`config.mk`:
```
export PLATFORM = ihp-sg13g2
export DESIGN_NAME = ring_target_agent
export DESIGN_NICKNAME = d
export VERILOG_FILES = /design/src/rtl/ring_target_agent.sv
export SDC_FILE = /design/constraint.sdc
export NUM_CORES = 1
export LEC_CHECK = 0
export ABC_CLOCK_PERIOD_IN_PS = 1700
export BUFFER_PORTS_ARGS = -buffer_cell sg13g2_buf_2
export CORE_MARGIN = 20
export CORE_UTILIZATION = 51
export DETAILED_ROUTE_END_ITERATION = 6
export PLACE_DENSITY = 0.83
export SYNTH_ARGS = -nofsm -noshare
export SYNTH_HDL_FRONTEND = slang
export SYNTH_SLANG_ARGS = --single-unit
```
`constraint.sdc`:
```
create_clock -name QClk -period 1.7 [get_ports QClk]
set_clock_uncertainty 0.1 [all_clocks]
set_input_delay 0.425 -clock QClk [delete_from_list [all_inputs] [get_ports QClk]]
set_output_delay 0.425 -clock QClk [all_outputs]
set_load 0.01 [all_outputs]
```
`src/rtl/ring_target_agent.sv`:
```
// Ring-stop target agent: consumes ring requests for this CoreID, runs a
// local memory access and injects the response; other traffic takes 2 cycles.
//
// Ports:
//   QClk, RstQnnnL         clock, async active-low reset
//   CoreID                 this tile's ring ID
//   RingReqIn*Q500H        ring request channel in
//   RingRspIn*Q500H        ring response channel in
//   RingReqOut*Q502H       ring request channel out (hits become bubbles)
//   RingRspOut*Q502H       ring response channel out (carries injections)
//   MemReq*/MemWr*         local memory request (valid/ready)
//   MemRdDataValid/Data    local read data return
package ring_target_agent_pkg;
  typedef enum logic [3:0] {
    OP_NOP    = 4'h0,
    OP_RD     = 4'h1,
    OP_WR     = 4'h2,
    OP_RD_RSP = 4'h3,
    OP_WR_RSP = 4'h4,
    OP_ATOM   = 4'h5
  } t_opcode;

  typedef struct packed {
    logic [9:0]  req;
    t_opcode     op;
    logic [31:0] addr;
    logic [31:0] data;
  } ring_pkt_t;
endpackage

module ring_target_agent
  import ring_target_agent_pkg::*;
#(
  parameter int REQ_DEPTH   = 4,
  parameter int ADDR_ID_MSB = 31
) (
  input  logic        QClk,
  input  logic        RstQnnnL,
  input  logic [7:0]  CoreID,
  input  logic        RingReqInValidQ500H,
  input  logic [9:0]  RingReqInRequestorQ500H,
  input  t_opcode     RingReqInOpcodeQ500H,
  input  logic [31:0] RingReqInAddressQ500H,
  input  logic [31:0] RingReqInDataQ500H,
  input  logic        RingRspInValidQ500H,
  input  logic [9:0]  RingRspInRequestorQ500H,
  input  t_opcode     RingRspInOpcodeQ500H,
  input  logic [31:0] RingRspInAddressQ500H,
  input  logic [31:0] RingRspInDataQ500H,
  output logic        RingReqOutValidQ502H,
  output logic [9:0]  RingReqOutRequestorQ502H,
  output t_opcode     RingReqOutOpcodeQ502H,
  output logic [31:0] RingReqOutAddressQ502H,
  output logic [31:0] RingReqOutDataQ502H,
  output logic        RingRspOutValidQ502H,
  output logic [9:0]  RingRspOutRequestorQ502H,
  output t_opcode     RingRspOutOpcodeQ502H,
  output logic [31:0] RingRspOutAddressQ502H,
  output logic [31:0] RingRspOutDataQ502H,
  output logic        MemReqValid,
  input  logic        MemReqReady,
  output logic        MemWrEn,
  output logic [31:0] MemAddress,
  output logic [31:0] MemWrData,
  input  logic        MemRdDataValid,
  input  logic [31:0] MemRdData
);

  localparam int AW = $clog2(REQ_DEPTH);
  localparam int CW = AW + 1;

  typedef enum logic [1:0] {
    S_IDLE, S_MEM_REQ, S_MEM_RD, S_RSP_WAIT
  } state_t;

  state_t state_q, state_d;

  ring_pkt_t req_in, rsp_in;
  ring_pkt_t req501_q, req502_q;
  ring_pkt_t rsp501_q, rsp502_q;
  logic      req501_vld_q, req502_vld_q;
  logic      rsp501_vld_q, rsp502_vld_q;

  ring_pkt_t fifo_q [REQ_DEPTH];
  logic [AW-1:0] wr_ptr_q, rd_ptr_q;
  logic [CW-1:0] cnt_q;
  ring_pkt_t wrk_q, inj_pkt;
  logic [31:0] rdata_q;

  logic full, empty, hit, push, pop, cap, inject;

  assign req_in = '{req:  RingReqInRequestorQ500H,
                    op:   RingReqInOpcodeQ500H,
                    addr: RingReqInAddressQ500H,
                    data: RingReqInDataQ500H};
  assign rsp_in = '{req:  RingRspInRequestorQ500H,
                    op:   RingRspInOpcodeQ500H,
                    addr: RingRspInAddressQ500H,
                    data: RingRspInDataQ500H};

  // Depth is a power of two, so the count MSB alone means full.
  assign full  = cnt_q[AW];
  assign empty = cnt_q == '0;

  assign hit = RingReqInValidQ500H
             && RingReqInAddressQ500H[ADDR_ID_MSB -: 8] == CoreID
             && (RingReqInOpcodeQ500H == OP_RD
                 || RingReqInOpcodeQ500H == OP_WR)
             && !full;
  assign push = hit;

  always_comb begin
    state_d = state_q;
    pop     = 1'b0;
    cap     = 1'b0;
    inject  = 1'b0;
    unique case (state_q)
      S_IDLE:
        if (!empty) begin
          pop     = 1'b1;
          state_d = S_MEM_REQ;
        end
      S_MEM_REQ:
        if (MemReqReady)
          state_d = (wrk_q.op == OP_RD) ? S_MEM_RD : S_RSP_WAIT;
      S_MEM_RD:
        if (MemRdDataValid) begin
          cap     = 1'b1;
          state_d = S_RSP_WAIT;
        end
      S_RSP_WAIT:
        if (!rsp501_vld_q) begin
          inject  = 1'b1;
          state_d = S_IDLE;
        end
      default: state_d = S_IDLE;
    endcase
  end

  always_comb begin
    inj_pkt      = wrk_q;
    inj_pkt.op   = (wrk_q.op == OP_RD) ? OP_RD_RSP : OP_WR_RSP;
    inj_pkt.data = (wrk_q.op == OP_RD) ? rdata_q : wrk_q.data;
  end

  always_ff @(posedge QClk) begin
    if (push) fifo_q[wr_ptr_q] <= req_in;
  end

  always_ff @(posedge QClk or negedge RstQnnnL) begin
    if (!RstQnnnL) begin
      state_q  <= S_IDLE;
      wr_ptr_q <= '0;
      rd_ptr_q <= '0;
      cnt_q    <= '0;
      wrk_q    <= '0;
      rdata_q  <= '0;
    end else begin
      state_q <= state_d;
      if (push) wr_ptr_q <= wr_ptr_q + AW'(1);
      if (pop) begin
        rd_ptr_q <= rd_ptr_q + AW'(1);
        wrk_q    <= fifo_q[rd_ptr_q];
      end
      cnt_q <= cnt_q + CW'(push) - CW'(pop);
      if (cap) rdata_q <= MemRdData;
    end
  end

  always_ff @(posedge QClk or negedge RstQnnnL) begin
    if (!RstQnnnL) begin
      req501_vld_q <= 1'b0;
      req501_q     <= '0;
      req502_vld_q <= 1'b0;
      req502_q     <= '0;
      rsp501_vld_q <= 1'b0;
      rsp501_q     <= '0;
      rsp502_vld_q <= 1'b0;
      rsp502_q     <= '0;
    end else begin
      // A consumed request leaves an all-zero bubble behind.
      req501_vld_q <= RingReqInValidQ500H && !hit;
      req501_q     <= hit ? '0 : req_in;
      req502_vld_q <= req501_vld_q;
      req502_q     <= req501_q;
      rsp501_vld_q <= RingRspInValidQ500H;
      rsp501_q     <= rsp_in;
      rsp502_vld_q <= rsp501_vld_q || inject;
      rsp502_q     <= inject ? inj_pkt : rsp501_q;
    end
  end

  assign RingReqOutValidQ502H     = req502_vld_q;
  assign RingReqOutRequestorQ502H = req502_q.req;
  assign RingReqOutOpcodeQ502H    = req502_q.op;
  assign RingReqOutAddressQ502H   = req502_q.addr;
  assign RingReqOutDataQ502H      = req502_q.data;
  assign RingRspOutValidQ502H     = rsp502_vld_q;
  assign RingRspOutRequestorQ502H = rsp502_q.req;
  assign RingRspOutOpcodeQ502H    = rsp502_q.op;
  assign RingRspOutAddressQ502H   = rsp502_q.addr;
  assign RingRspOutDataQ502H      = rsp502_q.data;

  assign MemReqValid = state_q == S_MEM_REQ;
  assign MemWrEn     = MemReqValid && wrk_q.op == OP_WR;
  assign MemAddress  = MemReqValid ? wrk_q.addr : '0;
  assign MemWrData   = MemWrEn ? wrk_q.data : '0;

endmodule

```
# Word level (Yosys, flattened, before mapping)
# Memory sizes are Yosys's and may differ from the RTL's. A register that Yosys moved wholly into a read port is not among the register bits.
# Cells that the tools add are included.
dict set report totals {
  ff_bits 357
  ram_bits 312
  inputBits 202
  mem_bits_ro 0
  wordCells 75
  latchBits 0
  mem_count 1
}
# memory depth width read_ports rd_clocked_by_memory_dff wr line
set memory_table {}
lappend memory_table {fifo_q 4 78 1 1 1 84} ;# ring_pkt_t fifo_q [REQ_DEPTH];
dict set report classes {
  n_reduce_logical 13
  n_eq_ne 12
  muxes 20
  div 0
  shift 0
  bitwise 0
  n_mul 0
  n_addsub 4
  order_cmp 0
}
# cell n
set op_table {}
lappend op_table {{$mux 78} 2}
lappend op_table {{$mux 32} 3}
lappend op_table {{$mux 1} 9}
lappend op_table {{$eq 4x1->1 const B} 2}
lappend op_table {{$eq 4x2->1 const B} 2}
lappend op_table {{$eq 8x8->1} 1}
lappend op_table {{$mux 2} 4}
lappend op_table {{$pmux 2 s4} 1}
lappend op_table {{$ne 2x2->1 const B} 3}
lappend op_table {{$logic_and 1x1->1} 5}
lappend op_table {{$add 2x1->2 const B} 2}
lappend op_table {{$eq 2x2->1 const B} 2}
lappend op_table {{$reduce_and 4->1} 1}
lappend op_table {{$add 3x1->3} 1}
lappend op_table {{$logic_not 1->1} 3}
lappend op_table {{$logic_not 3->1} 1}
lappend op_table {{$mux 3} 1}
lappend op_table {{$sub 3x1->3} 1}
lappend op_table {{$eq 2x1->1 const B} 1}
lappend op_table {{$logic_not 2->1} 1}
lappend op_table {{$logic_or 1x1->1} 2}
lappend op_table {{$ne 2x1->1 const B} 1}

# Longest topological paths before layout
# Gate-level depths: netlist of run 1.
dict set report logic_depth {
  ltp_word 6
  depth_mapped 11
  depth_no_buf 5
}

# Worst setup path before layout of run 1
# OpenSTA, ideal clock, no wires.
dict set report synth_path {
  kind {in2reg}
  startpoint {input RingReqInAddressQ500H[24]}
  endpoint {memory fifo_q[2][35] (netlist bit)}
  cell_stages 11
  setup_ps 122
  t_arrival_ps 1591
  setup_slack_ps -113
  n_path_buf 6
  cell_sequence {buf_4 > xnor2_1 > nand3_1 > buf_2 > nor4_2 > buf_8 > and2_2 > buf_8 > buf_16 > buf_16 > mux2_1}
}
dict set report synth_between {
  elab_chain_len 6
}
# element line
set synth_lines {}
lappend synth_lines {{start: declaration} 43} ;# input logic [31:0] RingReqInAddressQ500H,
lappend synth_lines {{$eq 8x8->1} 106} ;# && RingReqInAddressQ500H[ADDR_ID_MSB -: 8] == CoreID
lappend synth_lines {{$logic_and 1x1->1} 106}
lappend synth_lines {{$logic_and 1x1->1} 107} ;# && (RingReqInOpcodeQ500H == OP_RD
lappend synth_lines {{$logic_and 1x1->1} 109} ;# && !full;
lappend synth_lines {{$mux 1} 147} ;# if (push) fifo_q[wr_ptr_q] <= req_in;
lappend synth_lines {{$mux 1 (implied by the code)} 147}
lappend synth_lines {{end: declaration} 84}
# No other way between the ends.

# Final worst setup path of run 1
dict set report layout_path {
  startpoint {register state_q[0]}
  endpoint {output MemWrData[5]}
}
dict set report layout_between {
  elab_chain_len 3
}
# element line
set layout_lines {}
lappend layout_lines {{start: declaration} 76} ;# state_t state_q, state_d;
lappend layout_lines {{start signal: assignment} 159} ;# state_q <= state_d;
lappend layout_lines {{$eq 2x1->1} 204} ;# assign MemReqValid = state_q == S_MEM_REQ;
lappend layout_lines {{$logic_and 1x1->1} 205} ;# assign MemWrEn = MemReqValid && wrk_q.op == OP_WR;
lappend layout_lines {{$mux 32} 207} ;# assign MemWrData = MemWrEn ? wrk_q.data : '0;
lappend layout_lines {{end: declaration} 64} ;# output logic [31:0] MemWrData,
# No other way between the ends.

==> results.toml, run 1 <==
[power]
p_leak_nw = 2830
pwr-share-comb = 0.144
pwr_density_cell_nw_per_um2 = 700
clkPwrFrac = 0.313
pwr-share-seq = 0.544
netSwitchingFraction = 0.174
vdd_drop_max_mv = 30.6
power.internal_mw = 38.9
p_switching_mw = 8.23

[cts]
cts_tree = "done"
clockBufferDepth = 3
clock-root-buffer = "buf_16"
path_clk_slew_ns = 0.02
clock_latency_ns = 0.34
cts_sinks = 747
htreeDepth = 4
cts-buffers-inserted = 111

[finish]
fin_util = 0.658
areaGrowthSynthToFinish_pct = 26.6
final_cells = 2860
multiInputGateArea_um2 = 14500
antenna-diode-count = 0
n_fill_cell = 4111
regArea_um2 = 36600
layout_common_cells = "dfrbpq_1 (747), buf_2 (477), mux2_1 (456)"
drive_above_1_share = 0.246
final_common_cell = "dfrbpq_1"
fin_nets = 3061

[worst_setup_path]
cp_cell_sequence = "nor2b_2 -> nand3_1 -> nor3_2 -> buf_8 -> buf_16 -> buf_8 -> and2_1 -> buf_2"
ff2ff_setup_slack_ns = 0.16
crit_start = "state_q[0]"
r2r_start = "cnt_q[2]"
path_max_fanout = 6
r2r_end = "fifo_q[3][19]"
crit_buf_inv = 4
end_kind = "output pin"
max_stage_delay_ns = 0.17
critical_path.top_delay_family = "simple AND/OR/NAND/NOR gates"
cp_common_cell = "buf_8"
crit_slowest_cell = "dfrbpq_1"
cp.depth = 8
endpoint = "MemWrData[5]"
startpoint_type = "flop"
r2r_cells = 9
path_class = "flop to output pin"
required_ns = 1.17
crit_arrival_ns = 1.34

[sta]
finalWorstSetupSlack_ns = -0.160
fin_crit_ns = 1.86
finalHoldViolations = 0
drv_fanout = 1
worst_pin_slew_ns = 0.299
fmaxAchievable_mhz = 538
max_slew_margin = 0.881
slew_viol_final = 0
timing.final.crit_share = 1.09
rsz0062_at_grt = "true"
setup_viol = 45

[global_routing]
grt_pass1_vias = 18700
grt_max_degree = 17
track_usage = 0.103
grt_antenna_before_repair = 0
grt-ovfl-total = 0
grt_pass1_wl_um = 155000

[run_status]
violations = "max-fanout violations, negative setup slack"
status = "finished with violations"

[drt]
ant_nets = 0
drtIter0Drc = 903
wl_um = 109000
via_per_inst = 6.13
drc = 0
wire_per_inst_um = 38.0
num_vias = 17500
first_pass_iters = 5

[die]
die_w_um = 363
n_tap_cell = 0
core_area_um2 = 102000
design.die.area_um2 = 132000
die_y_um = 363
num_io_pins = 426
num_rows = 84
start_util = 0.520

[synthesis]
synth_cell_types = 29
synthCells = 1834
synth_top_area_frac = 0.687
avgSynthCellArea_um2 = 29.0
yosys_register_bits = 747
ys_seq_area_frac = 0.687
syn_area_um2 = 53200
synth.area.top_cells = "dfrbpq_1 (69%), mux2_1 (16%), mux4_1 (5.7%)"
yosys.area.top_type = "dfrbpq_1"
yosys_warnings = 1

[placed_design]
gp_congestion = 0.596
post-dp-hpwl_um = 78700
dpl.cell_count = 2685
io_buffers = 425

[flow_run]
drv_cap = 0

[min_path]
hold_class = "primary input to flop"
## registers in the layout, summed over array words and instances (netlist names), 36 cells and up
name      cells
inj_pkt      42
rsp501_q     78
req501_q     78
wrk_q        36
fifo_q      312
## repair_timing
item,CTS,global route
pin swaps,6,7
endpoints found under the hold margin,15,36
resized for setup,30,24
hold buffers,15,36
endpoints found under the setup margin,106,269
setup buffers,7,3
## final cells by class
type | count | share of cell area
inverters | 8 | 0.000646
repair buffers | 791 | 0.130
flip-flops and latches | 747 | 0.543
tie cells | 312 | 0.0336
clock buffers | 114 | 0.0768
multi-input cells | 888 | 0.216
## Yosys cell counts, drive strengths merged
cell and count:
nand2b 9, xor2 1, and2 73, or3 1, nand4 3, nor2b 112
a21oi 68, dfrbpq 747, tiehi 1, or2 1, nand3b 2, nor3 4
buf 190, nand2 12, o21ai 7, nor2 37, inv 8, mux2 456
nor4 5, nand3 5, xnor2 13, mux4 79
## power groups by stage
stage	clock, mW	sequential, mW	combinational, mW
2_1_floorplan	0	25.7	4.26
3_3_place_gp	0	25.7	6.27
3_5_place_dp	0	25.8	6.37
4_1_cts	14.8	25.6	6.66
5_1_grt	15.4	25.7	7.17
6_report	14.7	25.6	6.79
## metrics by stage
stage | cell area (µm²) | TNS, ns | hold WS [ns] | power [mW] | worst slack, ns
2_1_floorplan | 55600 | -4.07 | 0.0836 | 30.0 | -0.0863
3_3_place_gp | 60800 | -84.14 | 0.0839 | 32.0 | -0.305
3_5_place_dp | 60800 | -104.96 | 0.0842 | 32.1 | -0.575
4_1_cts | 66500 | -8.42 | 0.00192 | 47.1 | -0.235
5_1_grt | 67400 | -14.28 | 0.000480 | 48.3 | -0.320
6_report | 67400 | -4.54 | 0.0732 | 47.2 | -0.160
## per-layer routing
| metal | vias to the layer above | wire [µm] | global-route usage |
|---|---|---|---|
| Metal5 | - | 30 | 0 |
| Metal4 | 4 | 2400 | 0.00147 |
| Metal3 | 343 | 45000 | 0.156 |
| Metal2 | 8404 | 61200 | 0.267 |
| Metal1 | 8771 | - | - |
## worst min-delay path by stage
stage | to | slack (ns) | cells after the start | start
after floorplan | RingReqOutAddressQ502H[0] | 0.08 | 0 | req501_q[32]
after global placement | RingReqOutDataQ502H[4] | 0.08 | 0 | req501_q[4]
after detailed placement | RingReqOutAddressQ502H[19] | 0.08 | 0 | req501_q[51]
after CTS | rsp501_q[6] | 0.002 | 1 | RingRspInDataQ500H[6]
after global routing | rsp501_q[27] | 0.0005 | 1 | RingRspInDataQ500H[27]
final | rsp501_q[62] | 0.07 | 1 | RingRspInAddressQ500H[30]
## cells by family (layout without fill, tap and decap cells)
family | after synthesis | count (layout) | share of synthesized area
other | 1 | 312 | 0.000136
multiplexers | 535 | 535 | 0.212
XOR/XNOR | 14 | 14 | 0.00382
flip-flops | 747 | 747 | 0.687
buffers and inverters | 198 | 913 | 0.0397
AO/OA/AOI/OAI | 75 | 75 | 0.0128
AND/OR/NAND/NOR | 264 | 264 | 0.0441
Note: power is estimated with default switching activity, not from simulation.
==> inputs of run 2 (changes only) <==
==> config.mk (replaced) <==
export PLATFORM = ihp-sg13g2
export DESIGN_NAME = ring_target_agent
export DESIGN_NICKNAME = d
export VERILOG_FILES = /design/src/rtl/ring_target_agent.sv
export SDC_FILE = /design/constraint.sdc
export NUM_CORES = 1
export LEC_CHECK = 0
export ABC_CLOCK_PERIOD_IN_PS = 2300
export BUFFER_PORTS_ARGS = -buffer_cell sg13g2_buf_2
export CORE_MARGIN = 20
export CORE_UTILIZATION = 61
export DETAILED_ROUTE_END_ITERATION = 6
export PLACE_DENSITY = 0.93
export SYNTH_ARGS = -nofsm -noshare
export SYNTH_HDL_FRONTEND = slang
export SYNTH_SLANG_ARGS = --single-unit
==> constraint.sdc (replaced) <==
create_clock -name QClk -period 2.3 [get_ports QClk]
set_clock_uncertainty 0.1 [all_clocks]
set_input_delay 0.575 -clock QClk [delete_from_list [all_inputs] [get_ports QClk]]
set_output_delay 0.575 -clock QClk [all_outputs]
set_load 0.01 [all_outputs]
==> results.toml, run 2 (synthesis gave the netlist of run 1 again) <==
[die]
die_w_um = 335
n_tap_cell = 0
num_rows = 77
design.die.area_um2 = 112000
num_io_pins = 426
die_y_um = 335
core_area_um2 = 85900
start_util = 0.620

[sta]
max_slew_margin = 0.800
setup_viol = 0
finalHoldViolations = 0
timing.setup.tns_ns = 0
finalWorstSetupSlack_ns = 0.124
drv_fanout = 1
fin_hold_ws_ns = 0.0876
fin_crit_ns = 2.18
timing.final.crit_share = 0.946
slew_viol_final = 0
rsz0062_at_grt = "false"
worst_pin_slew_ns = 0.502
fmaxAchievable_mhz = 460

[finish]
final_common_cell = "dfrbpq_1"
largest_reg_flops = 312
antenna-diode-count = 0
fin_nets = 2955
multiInputGateArea_um2 = 14500
final_cells = 2754
regArea_um2 = 36600
drive_above_1_share = 0.224
reg.largest.list = "fifo_q (312), req501_q (78), rsp501_q (78)"
areaGrowthSynthToFinish_pct = 21.5
fin_util = 0.753
layout_common_cells = "dfrbpq_1 (747), buf_2 (476), mux2_1 (456)"
top_register = "fifo_q"
n_fill_cell = 2809

[worst_setup_path]
ff2ff_setup_slack_ns = 0.31
critical_path.top_delay_family = "buffers and inverters"
max_stage_delay_ns = 0.28
crit_slowest_cell = "buf_1"
cp.depth = 10
crit_arrival_ns = 2.29
end_kind = "flop"
required_ns = 2.41
path_max_fanout = 8
crit_buf_inv = 5
r2r_cells = 8
cp_cell_sequence = "buf_2 -> xnor2_1 -> nand4_1 -> buf_2 -> nor4_2 -> buf_1 -> nand2_2 -> buf_4 -> buf_1 -> mux2_1"
path_class = "primary input to flop"
startpoint_type = "primary input"

[power]
p_leak_nw = 1930
vdd_drop_max_mv = 13.8
pwr_density_cell_nw_per_um2 = 534

[drt]
ant_nets = 0
drt-metal2-wl_um = 61700
wl_metal3_um = 45500
via_per_inst = 6.39
drc = 0
metal4_length_um = 2830
drtIter0Drc = 1161
first_pass_iters = 5
wl_um = 110000
wire_per_inst_um = 39.9
num_vias = 17600

[global_routing]
track_usage = 0.125
grt_max_degree = 17
grt-ovfl-total = 0
grt_pass1_wl_um = 160000
grt_pass1_vias = 18700
grt_antenna_before_repair = 0

[cts]
htreeDepth = 4
clock_latency_ns = 0.36
clock-root-buffer = "buf_16"
path_clk_slew_ns = 0.03
cts-buffers-inserted = 111
cts_sinks = 747
cts_tree = "done"
clockBufferDepth = 3
cts_setup_buffers = 0

[placed_design]
dpl.cell_count = 2639
post-dp-hpwl_um = 78500
io_buffers = 425
gp_congestion = 0.578
place_worst_setup_slack_ns = -0.194

[min_path]
hold_class = "flop to flop"
whs_path_depth = 0

[run_status]
violations = "max-fanout violations"
status = "finished with violations"

[flow_run]
drv_cap = 0
run 2: per-layer routing:
layer   vias up  track usage  part of all wire
Metal1     8554            -                 -
Metal2     8618        0.330              0.56
Metal3      416        0.184              0.41
Metal4        2      0.00216             0.026
Metal5        -            0          0.000091
run 2: worst paths after layout:
path / start / endpoint
min in group asynchronous: RstQnnnL / RingReqOutRequestorQ502H[8]
max reg2reg: cnt_q[2] / fifo_q[0][60]
min: req501_q[30] / RingReqOutDataQ502H[30]
max in group asynchronous: RstQnnnL / wr_ptr_q[0]
min reg2reg: req501_q[30] / RingReqOutDataQ502H[30]
max: RingReqInAddressQ500H[25] / fifo_q[0][60]
run 2: repair_timing:
item                                    in CTS  in global routing
endpoints found under the setup margin      33                 29
resized for setup                            5                  4
hold endpoints to repair                     0                  1
hold buffers                                 0                  1
run 2: final cells by class:
cell class,count,share of cell area
tie cells,312,0.0350
repair buffers,685,0.0938
multi-input cells,888,0.225
inverters,8,0.000673
flip-flops and latches,747,0.566
clock buffers,114,0.0800
run 2: where the power goes:
part / internal, mW / switching, mW
sequential: 18.6 / 0.312
clock: 7.19 / 3.77
combinational: 2.63 / 2.01
run 2: metrics by stage:
stage               power [mW]  cell area [µm²]
floorplan                 22.2            55500
global placement          23.4            59500
detailed placement        23.6            59500
CTS                       34.5            64600
global route              35.3            64700
finish                    34.5            64700
==> inputs of run 3 (changes only) <==
--- a/config.mk
+++ b/config.mk
@@ -6,7 +6,7 @@
 export NUM_CORES = 1
 export LEC_CHECK = 0
 export ABC_CLOCK_PERIOD_IN_PS = 2300
-export BUFFER_PORTS_ARGS = -buffer_cell sg13g2_buf_2
+export BUFFER_PORTS_ARGS = -buffer_cell sg13g2_buf_4
 export CORE_MARGIN = 20
 export CORE_UTILIZATION = 61
 export DETAILED_ROUTE_END_ITERATION = 6
==> results.toml, run 3 (synthesis gave the netlist of run 1 again) <==
[finish]
fin_nets = 2950
reg.largest.list = "fifo_q (312), req501_q (78), rsp501_q (78)"
final_common_cell = "dfrbpq_1"
largest_reg_flops = 312
top_register = "fifo_q"
areaGrowthSynthToFinish_pct = 26.1
drive_above_1_share = 0.223
final_cells = 2749
layout_common_cells = "dfrbpq_1 (746), mux2_1 (456), buf_4 (451)"
n_fill_cell = 2634
multiInputGateArea_um2 = 14500
antenna-diode-count = 0
regArea_um2 = 36600

[worst_setup_path]
end_kind = "output pin"
startpoint_type = "flop"
path_max_fanout = 8
required_ns = 1.62
path_class = "flop to output pin"
crit_arrival_ns = 1.48

[placed_design]
place_worst_setup_slack_ns = -0.114
dpl.cell_count = 2630
post-dp-hpwl_um = 81000
gp_congestion = 0.576
io_buffers = 425

[die]
n_tap_cell = 0
die_w_um = 335
die_y_um = 335
design.die.area_um2 = 112000
core_area_um2 = 85900
start_util = 0.620
num_io_pins = 426
num_rows = 77

[sta]
fmaxAchievable_mhz = 463
drv_fanout = 1
timing.setup.tns_ns = 0
finalHoldViolations = 0
slew_viol_final = 0
worst_pin_slew_ns = 0.565
fin_hold_ws_ns = 0.0885
timing.final.crit_share = 0.939
finalWorstSetupSlack_ns = 0.140
fin_crit_ns = 2.16
setup_viol = 0
rsz0062_at_grt = "false"
max_slew_margin = 0.775

[drt]
drtIter0Drc = 1181
num_vias = 17600
wl_um = 112000
drc = 0
drt-metal2-wl_um = 63300
wire_per_inst_um = 40.9
first_pass_iters = 4
via_per_inst = 6.39
wl_metal3_um = 46500
ant_nets = 0
metal4_length_um = 2500

[global_routing]
grt_pass1_vias = 18800
grt_pass1_wl_um = 163000
grt-ovfl-total = 0
grt_max_degree = 17
grt_antenna_before_repair = 0
track_usage = 0.128

[flow_run]
drv_cap = 0

[cts]
cts_tree = "done"
clock-root-buffer = "buf_16"
cts-buffers-inserted = 111
cts_sinks = 747
htreeDepth = 4
clockBufferDepth = 3
clock_latency_ns = 0.33
path_clk_slew_ns = 0.03

[run_status]
status = "finished with violations"
violations = "max-fanout violations"

[power]
power_mw = 34.9
pwr_density_cell_nw_per_um2 = 520
p_leak_nw = 1850
vdd_drop_max_mv = 5.79

[min_path]
hold_class = "flop to flop"
==> run 3: changes by cell type in the layout (fill, tap and decap cells not counted), sizes merged <==
cell and change:
buf -4, dlygate4sd3 -1
==> run 3: worst max-delay path, cell delays in order (launching register included) <==
cell,delay [ns]
dfrbpq_2,0.21
nor2b_2,0.14
nand3_1,0.10
nor3_2,0.13
buf_8,0.12
buf_1,0.11
buf_4,0.14
and2_1,0.10
buf_4,0.09
==> run 3: layout make-up <==
class                   count  area share
inverters                   8    0.000649
repair buffers            680       0.127
tie cells                 312      0.0337
clock buffers             114      0.0770
flip-flops and latches    747       0.545
multi-input cells         888       0.216
==> run 3: where the power goes <==
part	internal (mW)	switching, mW
combinational	2.90	2.04
clock	7.19	3.78
sequential	18.6	0.354
total	28.7	6.17
==> run 3: worst paths after layout <==
path / start / end / cells past startpoint / slack (ns)
setup / recovery: state_q[0] / MemWrData[23] / 8 / 0.14
hold / removal: req501_q[32] / RingReqOutAddressQ502H[0] / 0 / 0.09
setup reg to reg: cnt_q[2] / fifo_q[0][62] / 7 / 0.32
hold reg to reg: req501_q[32] / RingReqOutAddressQ502H[0] / 0 / 0.09
max in group asynchronous: RstQnnnL / rsp501_q[39] / 4 / 0.98
min in group asynchronous: RstQnnnL / RingRspOutRequestorQ502H[8] / 2 / 0.51
==> run 3: timing repair <==
item | 4_1_cts | 5_1_grt
setup buffers | 1 | 4
hold buffers | 0 | 0
endpoints found under the setup margin | 58 | 37
hold endpoints to repair | 0 | 0
gates resized for setup | 7 | 4
pin swaps | 0 | 2
==> run 3: through the flow <==
step	utilization	instance area, µm²
global placement	0.720	61900
floorplan	-	55500
global route	0.781	67100
finish	0.781	67100
CTS	0.781	67100
detailed placement	0.720	61900
==> run 3: metal layers <==
metal   share of wire  vias to the layer above  GRT usage
Metal1              -                     8542          -
Metal2           0.56                     8661      0.337
Metal3           0.41                      351      0.188
Metal4          0.022                        7    0.00174
Metal5        0.00035                        -          0
